`config.mk`:
```
export PLATFORM = ihp-sg13g2
export DESIGN_NAME = vec_mul_sched_flat
export DESIGN_NICKNAME = d
export VERILOG_FILES = /design/src/rtl/vec_mul_sched_if.sv /design/src/rtl/vec_mul_sched.sv /design/src/flat_wrapper.sv
export SDC_FILE = /design/constraint.sdc
export NUM_CORES = 1
export LEC_CHECK = 0
export BUFFER_PORTS_ARGS = -buffer_cell sg13g2_buf_2
export CORE_ASPECT_RATIO = 1.25
export CORE_MARGIN = 25
export CORE_UTILIZATION = 60
export CTS_CLUSTER_SIZE = 6
export DETAILED_ROUTE_END_ITERATION = 8
export PLACE_DENSITY = 0.85
export RECOVER_POWER = 25
export SLEW_MARGIN = 20
export SYNTH_ARGS = -nofsm -noshare
export SYNTH_HDL_FRONTEND = slang
export SYNTH_SLANG_ARGS = --single-unit
```
`constraint.sdc`:
```
create_clock -name clk -period 8.3 [get_ports clk]
set_clock_uncertainty 0.05 [all_clocks]
set_input_delay 0.83 -clock clk [delete_from_list [all_inputs] [get_ports clk]]
set_output_delay 0.83 -clock clk [all_outputs]
set_load 0.02 [all_outputs]
```
`src/rtl/vec_mul_sched_if.sv`:
```
// Bundle of the scheduler's control, operand-read and result-write signals.
// The slave side is the scheduler; the master side is the host/memory environment.
interface vec_mul_sched_if #(
  parameter int AW = 10,
  parameter int DW = 32
);
  logic          start;
  logic [31:0]   n;
  logic          host_we;
  logic          host_gnt;
  logic          rd_en;
  logic [AW-1:0] rd_addr;
  logic [DW-1:0] a_q;
  logic [DW-1:0] b_q;
  logic          c_we;
  logic [AW-1:0] c_addr;
  logic [DW-1:0] c_wdata;
  logic [DW-1:0] acc;
  logic          busy;
  logic          done;

  modport slave (
    input  start, n, host_we, a_q, b_q,
    output host_gnt, rd_en, rd_addr, c_we, c_addr, c_wdata, acc, busy, done
  );

  modport master (
    output start, n, host_we, a_q, b_q,
    input  host_gnt, rd_en, rd_addr, c_we, c_addr, c_wdata, acc, busy, done
  );
endinterface

```
`src/rtl/vec_mul_sched.sv`:
```
// Streams a[i]*b[i] into result memory for i < n and accumulates the dot product.
// Pipeline: rd_en (cycle k) -> operands valid (k+1) -> c_we with product (k+2).
module vec_mul_sched #(
  parameter int AW = 10,
  parameter int DW = 32
) (
  input  logic             clk,
  input  logic             rst,
  vec_mul_sched_if.slave   bus
);

  typedef enum logic [1:0] {S_IDLE, S_RUN, S_DRAIN, S_DONE} state_t;

  localparam logic [31:0] NMAX = 32'd1 << AW;

  state_t        state_q, state_d;
  logic [AW:0]   n_q, n_d;
  logic          drain_q, drain_d;
  logic          rd_en_q, rd_en_d;
  logic [AW-1:0] rd_addr_q, rd_addr_d;
  logic          vld1_q, vld1_d;
  logic [AW-1:0] idx1_q, idx1_d;
  logic          c_we_q, c_we_d;
  logic [AW-1:0] c_addr_q, c_addr_d;
  logic [DW-1:0] c_wdata_q, c_wdata_d;
  logic [DW-1:0] acc_q, acc_d;
  logic          busy_q, busy_d;
  logic          host_gnt_q, host_gnt_d;
  logic          done_q, done_d;

  // Next-state for the sequencer and the product/accumulate pipeline.
  always_comb begin
    state_d    = state_q;
    n_d        = n_q;
    drain_d    = drain_q;
    rd_en_d    = rd_en_q;
    rd_addr_d  = rd_addr_q;
    busy_d     = busy_q;
    host_gnt_d = host_gnt_q;
    done_d     = 1'b0;

    vld1_d   = rd_en_q;
    idx1_d   = rd_addr_q;
    c_we_d   = vld1_q;
    c_addr_d = idx1_q;
    if (vld1_q) begin
      c_wdata_d = bus.a_q * bus.b_q;
    end else begin
      c_wdata_d = c_wdata_q;
    end
    if (c_we_q) begin
      acc_d = acc_q + c_wdata_q;
    end else begin
      acc_d = acc_q;
    end

    case (state_q)
      S_IDLE: begin
        if (bus.start) begin
          n_d        = (bus.n > NMAX) ? NMAX[AW:0] : bus.n[AW:0];
          acc_d      = '0;
          busy_d     = 1'b1;
          host_gnt_d = 1'b0;
          if (bus.n == 32'd0) begin
            state_d = S_DONE;
            done_d  = 1'b1;
          end else begin
            state_d   = S_RUN;
            rd_en_d   = 1'b1;
            rd_addr_d = '0;
          end
        end else begin
          state_d = S_IDLE;
        end
      end
      S_RUN: begin
        if ({1'b0, rd_addr_q} == n_q - (AW+1)'(1)) begin
          rd_en_d = 1'b0;
          drain_d = 1'b0;
          state_d = S_DRAIN;
        end else begin
          rd_addr_d = rd_addr_q + AW'(1);
        end
      end
      S_DRAIN: begin
        // Two cycles let the final product reach c_we and the accumulator.
        if (drain_q) begin
          state_d = S_DONE;
          done_d  = 1'b1;
        end else begin
          drain_d = 1'b1;
        end
      end
      S_DONE: begin
        state_d    = S_IDLE;
        busy_d     = 1'b0;
        host_gnt_d = 1'b1;
      end
      default: begin
        state_d    = S_IDLE;
        rd_en_d    = 1'b0;
        busy_d     = 1'b0;
        host_gnt_d = 1'b1;
      end
    endcase
  end

  // State and registered outputs; reset abandons any pass in flight.
  always_ff @(posedge clk or negedge rst) begin
    if (!rst) begin
      state_q    <= S_IDLE;
      n_q        <= '0;
      drain_q    <= 1'b0;
      rd_en_q    <= 1'b0;
      rd_addr_q  <= '0;
      vld1_q     <= 1'b0;
      idx1_q     <= '0;
      c_we_q     <= 1'b0;
      c_addr_q   <= '0;
      c_wdata_q  <= '0;
      acc_q      <= '0;
      busy_q     <= 1'b0;
      host_gnt_q <= 1'b1;
      done_q     <= 1'b0;
    end else begin
      state_q    <= state_d;
      n_q        <= n_d;
      drain_q    <= drain_d;
      rd_en_q    <= rd_en_d;
      rd_addr_q  <= rd_addr_d;
      vld1_q     <= vld1_d;
      idx1_q     <= idx1_d;
      c_we_q     <= c_we_d;
      c_addr_q   <= c_addr_d;
      c_wdata_q  <= c_wdata_d;
      acc_q      <= acc_d;
      busy_q     <= busy_d;
      host_gnt_q <= host_gnt_d;
      done_q     <= done_d;
    end
  end

  assign bus.host_gnt = host_gnt_q;
  assign bus.rd_en    = rd_en_q;
  assign bus.rd_addr  = rd_addr_q;
  assign bus.c_we     = c_we_q;
  assign bus.c_addr   = c_addr_q;
  assign bus.c_wdata  = c_wdata_q;
  assign bus.acc      = acc_q;
  assign bus.busy     = busy_q;
  assign bus.done     = done_q;

endmodule

```
`src/flat_wrapper.sv`:
```
// flat-port wrapper written by rule: the top's interface ports become plain ports
module vec_mul_sched_flat 
#(
  parameter int AW = 10,
  parameter int DW = 32
)
  (clk, rst, bus_start, bus_n, bus_host_we, bus_a_q, bus_b_q, bus_host_gnt, bus_rd_en, bus_rd_addr, bus_c_we, bus_c_addr, bus_c_wdata, bus_acc, bus_busy, bus_done);
  vec_mul_sched_if #(.AW(AW), .DW(DW)) bus_i ();
  input  logic clk;
  input  logic rst;
  input wire logic [$bits(bus_i.start)-1:0] bus_start;
  input wire logic [$bits(bus_i.n)-1:0] bus_n;
  input wire logic [$bits(bus_i.host_we)-1:0] bus_host_we;
  input wire logic [$bits(bus_i.a_q)-1:0] bus_a_q;
  input wire logic [$bits(bus_i.b_q)-1:0] bus_b_q;
  output wire logic [$bits(bus_i.host_gnt)-1:0] bus_host_gnt;
  output wire logic [$bits(bus_i.rd_en)-1:0] bus_rd_en;
  output wire logic [$bits(bus_i.rd_addr)-1:0] bus_rd_addr;
  output wire logic [$bits(bus_i.c_we)-1:0] bus_c_we;
  output wire logic [$bits(bus_i.c_addr)-1:0] bus_c_addr;
  output wire logic [$bits(bus_i.c_wdata)-1:0] bus_c_wdata;
  output wire logic [$bits(bus_i.acc)-1:0] bus_acc;
  output wire logic [$bits(bus_i.busy)-1:0] bus_busy;
  output wire logic [$bits(bus_i.done)-1:0] bus_done;
  assign bus_i.start = bus_start;
  assign bus_i.n = bus_n;
  assign bus_i.host_we = bus_host_we;
  assign bus_i.a_q = bus_a_q;
  assign bus_i.b_q = bus_b_q;
  assign bus_host_gnt = bus_i.host_gnt;
  assign bus_rd_en = bus_i.rd_en;
  assign bus_rd_addr = bus_i.rd_addr;
  assign bus_c_we = bus_i.c_we;
  assign bus_c_addr = bus_i.c_addr;
  assign bus_c_wdata = bus_i.c_wdata;
  assign bus_acc = bus_i.acc;
  assign bus_busy = bus_i.busy;
  assign bus_done = bus_i.done;
  vec_mul_sched #(.AW(AW), .DW(DW)) u_core (.clk(clk), .rst(rst), .bus(bus_i));
endmodule
```
After elaboration in Yosys (flattened, before gate mapping)
Cells that the tools add are included.
Widths: inputs -> output; s select.
{"block": "totals", "reg_bits": 114, "inputBits": 100, "wordCells": 65}
{"block": "op_classes", "n_addsub": 3, "n_mul": 1, "n_lt_le_gt_ge": 1, "eq_ne": 9, "mux": 26, "reduce_logical": 11}
{"op": "$mux 32", "count": 3}
{"op": "$add 32x32->32", "count": 1}
{"op": "$gt 32x11->1 const B", "count": 1}
{"op": "$logic_not 32->1", "count": 1}
{"op": "$mul 32x32->32", "count": 1}
{"op": "$mux 10", "count": 3}
{"op": "$pmux 10 s2", "count": 1}
{"op": "$eq 10x11->1", "count": 1}
{"op": "$mux 11", "count": 1}
{"op": "$sub 11x1->11 const B", "count": 1}
{"op": "$add 10x1->10 const B", "count": 1}
{"op": "$pmux 1 s2", "count": 5}
{"op": "$mux 1", "count": 8}
{"op": "$mux 2", "count": 4}
{"op": "$pmux 2 s4", "count": 1}
{"op": "$reduce_and 2->1", "count": 4}
{"op": "$reduce_and 4->1", "count": 2}
{"op": "$ne 2x2->1 const B", "count": 3}
{"op": "$reduce_bool 2->1", "count": 3}
{"op": "$eq 2x2->1 const B", "count": 2}
{"op": "$ne 2x1->1 const B", "count": 2}
{"op": "$eq 2x1->1 const B", "count": 1}
{"op": "$logic_not 2->1", "count": 1}

Logic depth before layout (Yosys ltp)
Gate-level depths: netlist of run 1.
{"block": "logic_depth", "ltp_word": 4, "depth_mapped": 40}

Least setup slack after synthesis of run 1
Ideal clock, no wire load.
{"block": "synth_path", "kind": "input -> register", "startpoint": "in bus_b_q[3]", "endpoint": "reg u_core.c_wdata_q[31], in the netlist u_core.bus.c_wdata[31]", "setup_ns": 0.117, "arrival_time_ns": 4.937, "path_slack_ns": 3.196, "cell_stages": 39, "path_buffers": 9, "path_cell_list": "buf_16 buf_16 nand4_1 buf_1 o21ai_1 xnor2_1 xnor2_1 xnor2_1 mux2_1 buf_2 nand4_1 buf_1 nand3_1 a21o_1 buf_1 xnor2_1 o21ai_1 o21ai_1 [3 not listed] a21oi_1 a221oi_1 buf_8 and3_1 a21o_1 and2_1 a221oi_1 o21ai_1 buf_4 a221oi_1 o21ai_1 a21oi_1 a21oi_2 o21ai_1 a21oi_2 or2_2 a221oi_1 a21o_1"}
{"block": "synth_via", "elab_chain_cells": 1}
{"item": "start: declaration", "line_no": "flat_wrapper.sv:15", "source": "input wire logic [$bits(bus_i.b_q)-1:0] bus_b_q;"}
{"item": "$mul 32x32->32", "line_no": "vec_mul_sched.sv:47", "source": "c_wdata_d = bus.a_q * bus.b_q;"}
{"item": "end signal: assignment", "line_no": "vec_mul_sched.sv:135", "source": "c_wdata_q <= c_wdata_d;"}
{"item": "end: declaration", "line_no": "vec_mul_sched.sv:25", "source": "logic [DW-1:0] c_wdata_q, c_wdata_d;"}
No other way between the ends.
A chain may end at the register's enable or synchronous reset.

Worst setup path after layout of run 1
{"block": "layout_path", "startpoint": "in bus_a_q[1]", "endpoint": "reg u_core.c_wdata_q[31], in the netlist u_core.bus.c_wdata[31]"}
{"block": "layout_via", "elab_chain_cells": 1}
{"item": "start: declaration", "line_no": "flat_wrapper.sv:14", "source": "input wire logic [$bits(bus_i.a_q)-1:0] bus_a_q;"}
{"item": "$mul 32x32->32", "line_no": "vec_mul_sched.sv:47"}
No other way between the ends.

==> metrics.cfg, run 1 <==
[run_status]
status=finished with violations
violations=max-fanout violations

[floorplan]
die_y_um=361.9
tap_cells=0
initial_core_util_pct=60.57
rows=82
io-pin-count=189
dieArea_sq_um=108400
dieWidth_um=299.5
coreArea_sq_um=77070

[worst_setup_path]
critPathMaxStageDelay_ps=420
crit_family=compound AO/OA/AOI/OAI gates
cp.required_ps=8420
crit_top_cell=o21ai_1
crit_buf_inv=4
crit_fanout=8
crit_path_start_kind=primary input
critPathKind=primary input to flip-flop
critPathArrivalTime_ps=6290
critPathCaptureType=flip-flop
cp_slowest_cell=a221oi_1

[detailed_routing]
drc=0
drtPass1Iterations=7
avgViaCountPerCell=6.134
drtAntennaViolNets=0
wl_um=97460
vias=26110
drtIter0Drc=1720
wl_per_cell_um=22.89

[global_route]
grt.total_usage_pct=11.49
grt_pass1_vias=23970
antenna_found_initial=0
grt_pass1_wl_um=153400
grt_overflow=0
grt_max_degree=17

[timing]
drv_slew=0
tns_ps=0
drv_fanout=1
rsz0062_at_grt=false
finalSetupViolations=0
worstMarginPinSlew_ps=427.0
finalHoldViolations=0
min_period_ps=6177
clock.fmax_mhz=161.9
maxSlewHeadroom_pct=82.97
min_period_over_period_pct=74.42

[cts]
clk_pin_slew_ps=20
clockBufferDepth=3
cts_buffers=49
h-tree-depth=5
clock-root-buffer=buf_16
cts_resized=0
cts.sinks=114
cts_tree=built
cts_setup_buffers=0
insertion_delay_ps=290
cts-hold-fix-buffers=0

[yosys]
synth_cell_types=37
syn-mean-instance-area_sq_um=11.33
synth.area.top_cells=xnor2_1 (23%), nand2_1 (12%), dfrbpq_1 (12%), xor2_1 (7.9%), o21ai_1 (7.2%)
synth_area_sq_um=46680
synth-main-ff-cell=dfrbpq_1
synth.largest_area_cell=xnor2_1
synth_fp_nets=4219
yosysTopAreaCellShare_pct=23.29
seq_area_frac_synth_pct=11.96
yosys_warnings=1
syn_inst=4119
ys_ff_latch=114

[final_layout]
area_growth_pct=4.194
n_fill_cell=4296
nets=4345
drive_above_1_share_pct=5.826
diodes=0

[place]
gp_congestion=0.5689
io_buffers=187
hpwl_um=80970

[worst_hold_path]
min_path_type=flip-flop to flip-flop

[run]
maxCapViolCount=0

## final timing paths
kind	startpoint	to	slack [ps]	cells past startpoint
worst min-delay path	u_core.c_addr_d[6]	u_core.bus.c_addr[6]	140	0
worst min register to register	u_core.c_addr_d[6]	u_core.bus.c_addr[6]	140	0
worst max-delay path	bus_a_q[1]	u_core.bus.c_wdata[31]	2120	33
min in group asynchronous	rst	u_core.bus.c_addr[8]	930	2
max in group asynchronous	rst	u_core.bus.c_wdata[20]	6330	6
worst max register to register	u_core.bus.c_wdata[0]	u_core.bus.acc[31]	3850	30
## Yosys cell counts, types with 60 or more instances
| master | n |
|---|---|
| nor2b_1 | 70 |
| o21ai_1 | 370 |
| nand4_1 | 60 |
| and2_1 | 158 |
| xnor2_1 | 749 |
| xor2_1 | 254 |
| nand2b_1 | 73 |
| a21oi_1 | 208 |
| a21o_1 | 62 |
| nand2_1 | 776 |
| or2_1 | 129 |
| inv_1 | 122 |
| buf_1 | 235 |
| nor2_1 | 330 |
| dfrbpq_1 | 114 |
| a22oi_1 | 70 |
## kinds of logic after synthesis
kind of cell           after synthesis  synth area share, %
multiplexers                        30                1.170
AND/OR/NAND/NOR                   1779                31.15
buffers and inverters              459                9.236
XOR/XNOR                          1003                31.19
AO/OA/AOI/OAI                      734                15.29
flip-flops                         114                11.96
## through the flow
step / area [sq um] / hold slack (ps) / utilization [%] / std cells / setup slack, ps
after floorplan: 46680 / 133.6 / - / 4119 / 3196
after global placement: 46360 / 133.7 / 60.16 / 4194 / 2057
after detailed placement: 46360 / 134.2 / 60.16 / 4194 / 1903
after CTS: 48660 / 120.2 / 63.14 / 4257 / 2171
after global routing: 48640 / 127.6 / 63.11 / 4257 / 1638
final: 48640 / 135.4 / 63.11 / 4257 / 2123
## worst register-to-register path: cells and delay by family, from the launching register on
family                    cells  stage delay, ps
DFF                           1             220
and+or+nand+nor               8             930
xor gates and xnor gates      2             220
AOI/OAI and AO/OA            20            2900
## cell type report
cell class                      instances  area, sq um  share of cell area (%)
Clock buffer                           49         2223                   4.570
Clock inverter                         14        76.20                  0.1567
Inverter                              122        664.1                   1.365
Multi-Input combinational cell       3546        36790                   75.63
Sequential cell                       114         5585                   11.48
Timing Repair Buffer                  412         3306                   6.797
## cells in the final DEF, fill, tap and decap left out, types with 70 or more instances in the layout
master / Yosys / layout
dfrbpq_1: 114 / 114
and2_1: 158 / 158
buf_1: 235 / 238
a21oi_1: 208 / 208
a22oi_1: 70 / 70
o21ai_1: 370 / 370
nor2b_1: 70 / 70
nand2_1: 776 / 776
or2_1: 129 / 129
buf_2: 34 / 174
nand2b_1: 73 / 73
inv_1: 122 / 136
xor2_1: 254 / 254
xnor2_1: 749 / 749
nor2_1: 330 / 330
## per-layer routing
layer | track usage (%) | wire length [um] | vias to the layer above
Metal1 | - | - | 13530
Metal2 | 30.94 | 52200 | 11660
Metal3 | 16.21 | 38360 | 916
Metal4 | 0.3096 | 6863 | 8
Metal5 | 0 | 31 | -
## registers in the layout, indices dropped and copies added (netlist names)
name                 flops
u_core.bus.c_wdata      32
u_core.bus.host_gnt      1
u_core.n_q              11
u_core.c_we_d            1
u_core.bus.c_addr       10
u_core.c_addr_d         10
u_core.bus.rd_addr      10
u_core.drain_q           1
u_core.bus.c_we          1
u_core.bus.rd_en         1
u_core.bus.done          1
u_core.bus.acc          32
u_core.state_q           2
u_core.bus.busy          1
Power of run 1 is not shown: default switching activity piles up to over one toggle a cycle in this logic, so the estimate is an artifact.
==> run 2, diff against run 1 <==
clock period = 6 ns   (was 8.3 ns; I/O delays follow)
==> run 2 against run 1 <==
Effect of this change:
- the run still ends with max-fanout violations unresolved
- final cell count is 0.49% higher
- flip-flop and latch count stayed put
- hold slack better by 2.8 ps
- first-iteration DRC count is 4.9% higher
- design area is 0.44% higher
- via count hardly changed
- critical path type unchanged
- highest routed layer unchanged
==> metrics.cfg, run 2 (synthesis gave the netlist of run 1 again) <==
[run_status]
status=finished with violations
violations=max-fanout violations

[final_layout]
final_common_cell=nand2_1
fin_cells=4278
area_growth_pct=4.656
nets=4366
drive_above_1_share_pct=6.288
n_fill_cell=4225
diodes=0
final_cell_mix=nand2_1 (776), xnor2_1 (749), o21ai_1 (370)

[global_route]
grt_overflow=0
grt_pass1_vias=24290
antenna_found_initial=0
grt_max_degree=17
grt_pass1_wl_um=154700
grt.total_usage_pct=11.60

[detailed_routing]
drc=0
vias=26130
drtPass1Iterations=5
avgViaCountPerCell=6.108
drtAntennaViolNets=0
drtIter0Drc=1805
wl_per_cell_um=22.96
wl_um=98220

[timing]
tns_ps=0
drv_fanout=1
finalSetupViolations=0
min_period_ps=5527
worstMarginPinSlew_ps=377.5
drv_slew=0
maxSlewHeadroom_pct=84.95
worst_slack_ps=472.7
clock.fmax_mhz=180.9
min_period_over_period_pct=92.12
rsz0062_at_grt=false
finalHoldViolations=0

[worst_setup_path]
critPathArrivalTime_ps=5640
cp.required_ps=6110
crit_path_start_kind=primary input
r2r_start=u_core.bus.c_wdata[1]
reg2reg_slack_ps=1510
crit_fanout=8
critPathKind=primary input to flip-flop
rr_endpoint=u_core.bus.acc[31]
cp_slowest_cell=nand4_1
crit_top_cell=o21ai_1
r2r_cells=30
critPathCaptureType=flip-flop
critPathMaxStageDelay_ps=320

[worst_hold_path]
min_path_type=flip-flop to flip-flop
hold_depth=0
worstHoldStart=u_core.c_addr_d[3]
holdPathEnd=u_core.bus.c_addr[3]

[cts]
insertion_delay_ps=280
cts_buffers=49
clk_pin_slew_ps=20
clock-root-buffer=buf_16
cts-hold-fix-buffers=0
cts_resized=0
cts_setup_buffers=0
h-tree-depth=5
cts.sinks=114
clockBufferDepth=3
cts_tree=built

[place]
io_buffers=187
place_ws_ps=258.2
gp_congestion=0.5676
place_inst=4215
hpwl_um=81530

[floorplan]
rows=82
io-pin-count=189
dieArea_sq_um=108400
initial_core_util_pct=60.57
dieWidth_um=299.5
tap_cells=0
coreArea_sq_um=77070
die_y_um=361.9

[run]
maxCapViolCount=0

run 2: worst max-delay path by stage:
stage | start | end | cells after the start
2_1_floorplan | bus_b_q[3] | u_core.bus.c_wdata[31] | 39
3_3_place_gp | bus_a_q[4] | u_core.bus.c_wdata[31] | 33
3_5_place_dp | bus_a_q[4] | u_core.bus.c_wdata[31] | 33
4_1_cts | bus_a_q[4] | u_core.bus.c_wdata[31] | 33
5_1_grt | bus_a_q[4] | u_core.bus.c_wdata[31] | 32
6_report | bus_a_q[4] | u_core.bus.c_wdata[31] | 33
run 2: area by class of cell:
| type | instances | area (sq um) | area share [%] |
|---|---|---|---|
| multi-input cells | 3546 | 36790 | 75.30 |
| repair buffers | 433 | 3522 | 7.209 |
| flip-flops and latches | 114 | 5585 | 11.43 |
| clock buffers | 49 | 2223 | 4.550 |
| inverters | 122 | 664.1 | 1.359 |
| clock inverters | 14 | 76.20 | 0.1560 |
run 2: worst max-delay path, delay by kind of cell:
family                    cells  cell delay, ps
muxes                         1             230
and+or+nand+nor               7            1160
buffers and inverters         3             480
AOI/OAI and AO/OA            18            2570
xor gates and xnor gates      4             610
run 2: layer usage:
metal	global-route usage, %	wire length (um)	vias to the layer above	part of all wire [%]
Metal1	-	-	13570	-
Metal5	0	39	-	0.040
Metal3	16.43	38550	995	39
Metal2	30.90	52190	11560	53
Metal4	0.5643	7443	6	7.6
run 2: per-stage QoR:
step           hold slack (ps)  instance area (sq um)  utilization, %
2_1_floorplan            133.6                  46680               -
3_3_place_gp             133.9                  46570           60.43
3_5_place_dp             134.2                  46570           60.43
4_1_cts                  139.4                  48870           63.41
5_1_grt                  146.9                  48850           63.39
6_report                 138.2                  48850           63.39
Power of run 2 is left out for the same reason.
==> run 3, diff against run 2 <==
ABC_AREA = 1   (was unset)
==> run 3 against run 2 <==
Effect of this change:
- the flow still finishes with violations (max-fanout violations)
- utilization up 1.5 points
- routed wire length down 3.7%
- count of clock-buffer cells in the layout unchanged
- design area down 4.1%
==> metrics.cfg, run 3 <==
[yosys]
synth_fp_nets=4195
synth_most_common_cell=nand2_1
synth_area_sq_um=44160
yosysTopAreaCellShare_pct=14.92
synth_common_cells=nand2_1 (870), inv_1 (456), xnor2_1 (454), xor2_1 (423), a21oi_1 (325)
syn_inst=4095
yosys_warnings=1
synth.largest_area_cell=xnor2_1
ys_ff_latch=114
synth-main-ff-cell=dfrbpq_1
synth.area.top_cells=xnor2_1 (15%), nand2_1 (14%), xor2_1 (14%), dfrbpq_1 (13%), a21oi_1 (6.7%)
syn-mean-instance-area_sq_um=10.78
synth_cell_types=35
seq_area_frac_synth_pct=12.65

[place]
hpwl_um=76140
placed_area_sq_um=44610
gp_congestion=0.5525
io_buffers=187

[timing]
clock.fmax_mhz=209.6
drv_slew=0
tns_ps=0
finalSetupViolations=0
min_period_ps=4771
finalHoldViolations=0
whs_ps=137.0
maxSlewHeadroom_pct=87.89
rsz0062_at_grt=false
worstMarginPinSlew_ps=303.7
min_period_over_period_pct=79.52
drv_fanout=1

[final_layout]
drive_above_1_share_pct=8.774
nets=4419
final_common_cell=nand2_1
diodes=0
final_cell_mix=nand2_1 (870), inv_1 (470), xnor2_1 (454)
final_area_sq_um=46870
area_growth_pct=6.117

[worst_setup_path]
crit_fanout=8
critPathKind=primary input to flip-flop
critPathArrivalTime_ps=4880
critPathCaptureType=flip-flop
cp_slowest_cell=buf_1
crit_top_cell=xor2_1
critPathMaxStageDelay_ps=240
cp.required_ps=6110
crit_path_start_kind=primary input

[global_route]
grt_pass1_wl_um=149400
antenna_found_initial=0
grt.total_usage_pct=11.76
grt_overflow=0
grt_pass1_vias=23200
grt_max_degree=17

[cts]
cts.sinks=114
h-tree-depth=5
clock-root-buffer=buf_16
cts_buffers=49
insertion_delay_ps=290
clk_pin_slew_ps=20
clockBufferDepth=3
cts-hold-fix-buffers=0
cts_resized=0
cts_tree=built
cts_setup_buffers=0

[detailed_routing]
drc=0
wl_um=94610
wl_per_cell_um=21.84
drtPass1Iterations=5
avgViaCountPerCell=5.844
vias=25310
drtAntennaViolNets=0
drtIter0Drc=1881

[floorplan]
rows=79
tap_cells=0
io-pin-count=189
dieWidth_um=292.7
coreArea_sq_um=72240
die_y_um=353.3
dieArea_sq_um=103400
initial_core_util_pct=61.13

[worst_hold_path]
min_path_type=flip-flop to flip-flop

[run]
maxCapViolCount=0

[run_status]
violations=max-fanout violations
status=finished with violations

-- run 3: cell types whose count changed after synthesis, moves of 89 or more --
cell     before  now
or2_1       129   16
nand2_2      11  122
and2_1      158   69
xor2_1      254  423
o21ai_1     370  119
xnor2_1     749  454
nand2_1     776  870
a21oi_1     208  325
nand3_1      57  190
inv_1       122  456
buf_1       235   67
-- run 3: critical path: cells and delay by family --
| kind | cells | cell delay [ps] |
|---|---|---|
| buf+inv | 3 | 570 |
| compound gates | 2 | 330 |
| xor+xnor | 13 | 2070 |
| simple gates | 18 | 1300 |
-- run 3: cells by family after synthesis --
kind of cell	share of synthesized area, %
buffers and inverters	11.31
XOR/XNOR	28.82
multiplexers	0.04108
AO/OA/AOI/OAI	11.87
flip-flops	12.65
AND/OR/NAND/NOR	35.31
-- run 3: stage by stage --
step	setup WS, ps	util [%]	std cells
detailed placement	925.5	61.74	4268
finish	1229	64.87	4331
global route	700.4	64.87	4331
floorplan	1864	-	4095
CTS	1224	64.93	4331
global placement	1068	61.74	4268
-- run 3: worst paths after layout --
kind / startpoint / endpoint / slack [ps] / cells after the start
worst max-delay path: bus_a_q[5] / u_core.bus.c_wdata[28] / 1230 / 36
worst min-delay path: u_core.c_addr_d[4] / u_core.bus.c_addr[4] / 140 / 0
worst max register to register: u_core.bus.acc[1] / u_core.bus.acc[31] / 1380 / 38
worst min register to register: u_core.c_addr_d[4] / u_core.bus.c_addr[4] / 140 / 0
max in group asynchronous: rst / u_core.bus.host_gnt / 4240 / 6
min in group asynchronous: rst / u_core.bus.acc[12] / 490 / 1
-- run 3: cell type report --
type,instances,area (sq um)
clock buffer,49,2223
clock inverter,14,76.20
fill,3946,25380
inverter,469,2580
multi-input combinational,3338,33580
sequential,114,5585
timing repair buffer,347,2820
-- run 3: metal layers --
layer   vias to the layer above  global-route usage (%)  wire [um]
Metal5                        -                       0        202
Metal1                    13130                       -          -
Metal2                    10960                   32.57      52230
Metal4                       34                   1.376       8758
Metal3                     1183                   15.00      33420
Power of run 3 is left out for the same reason.
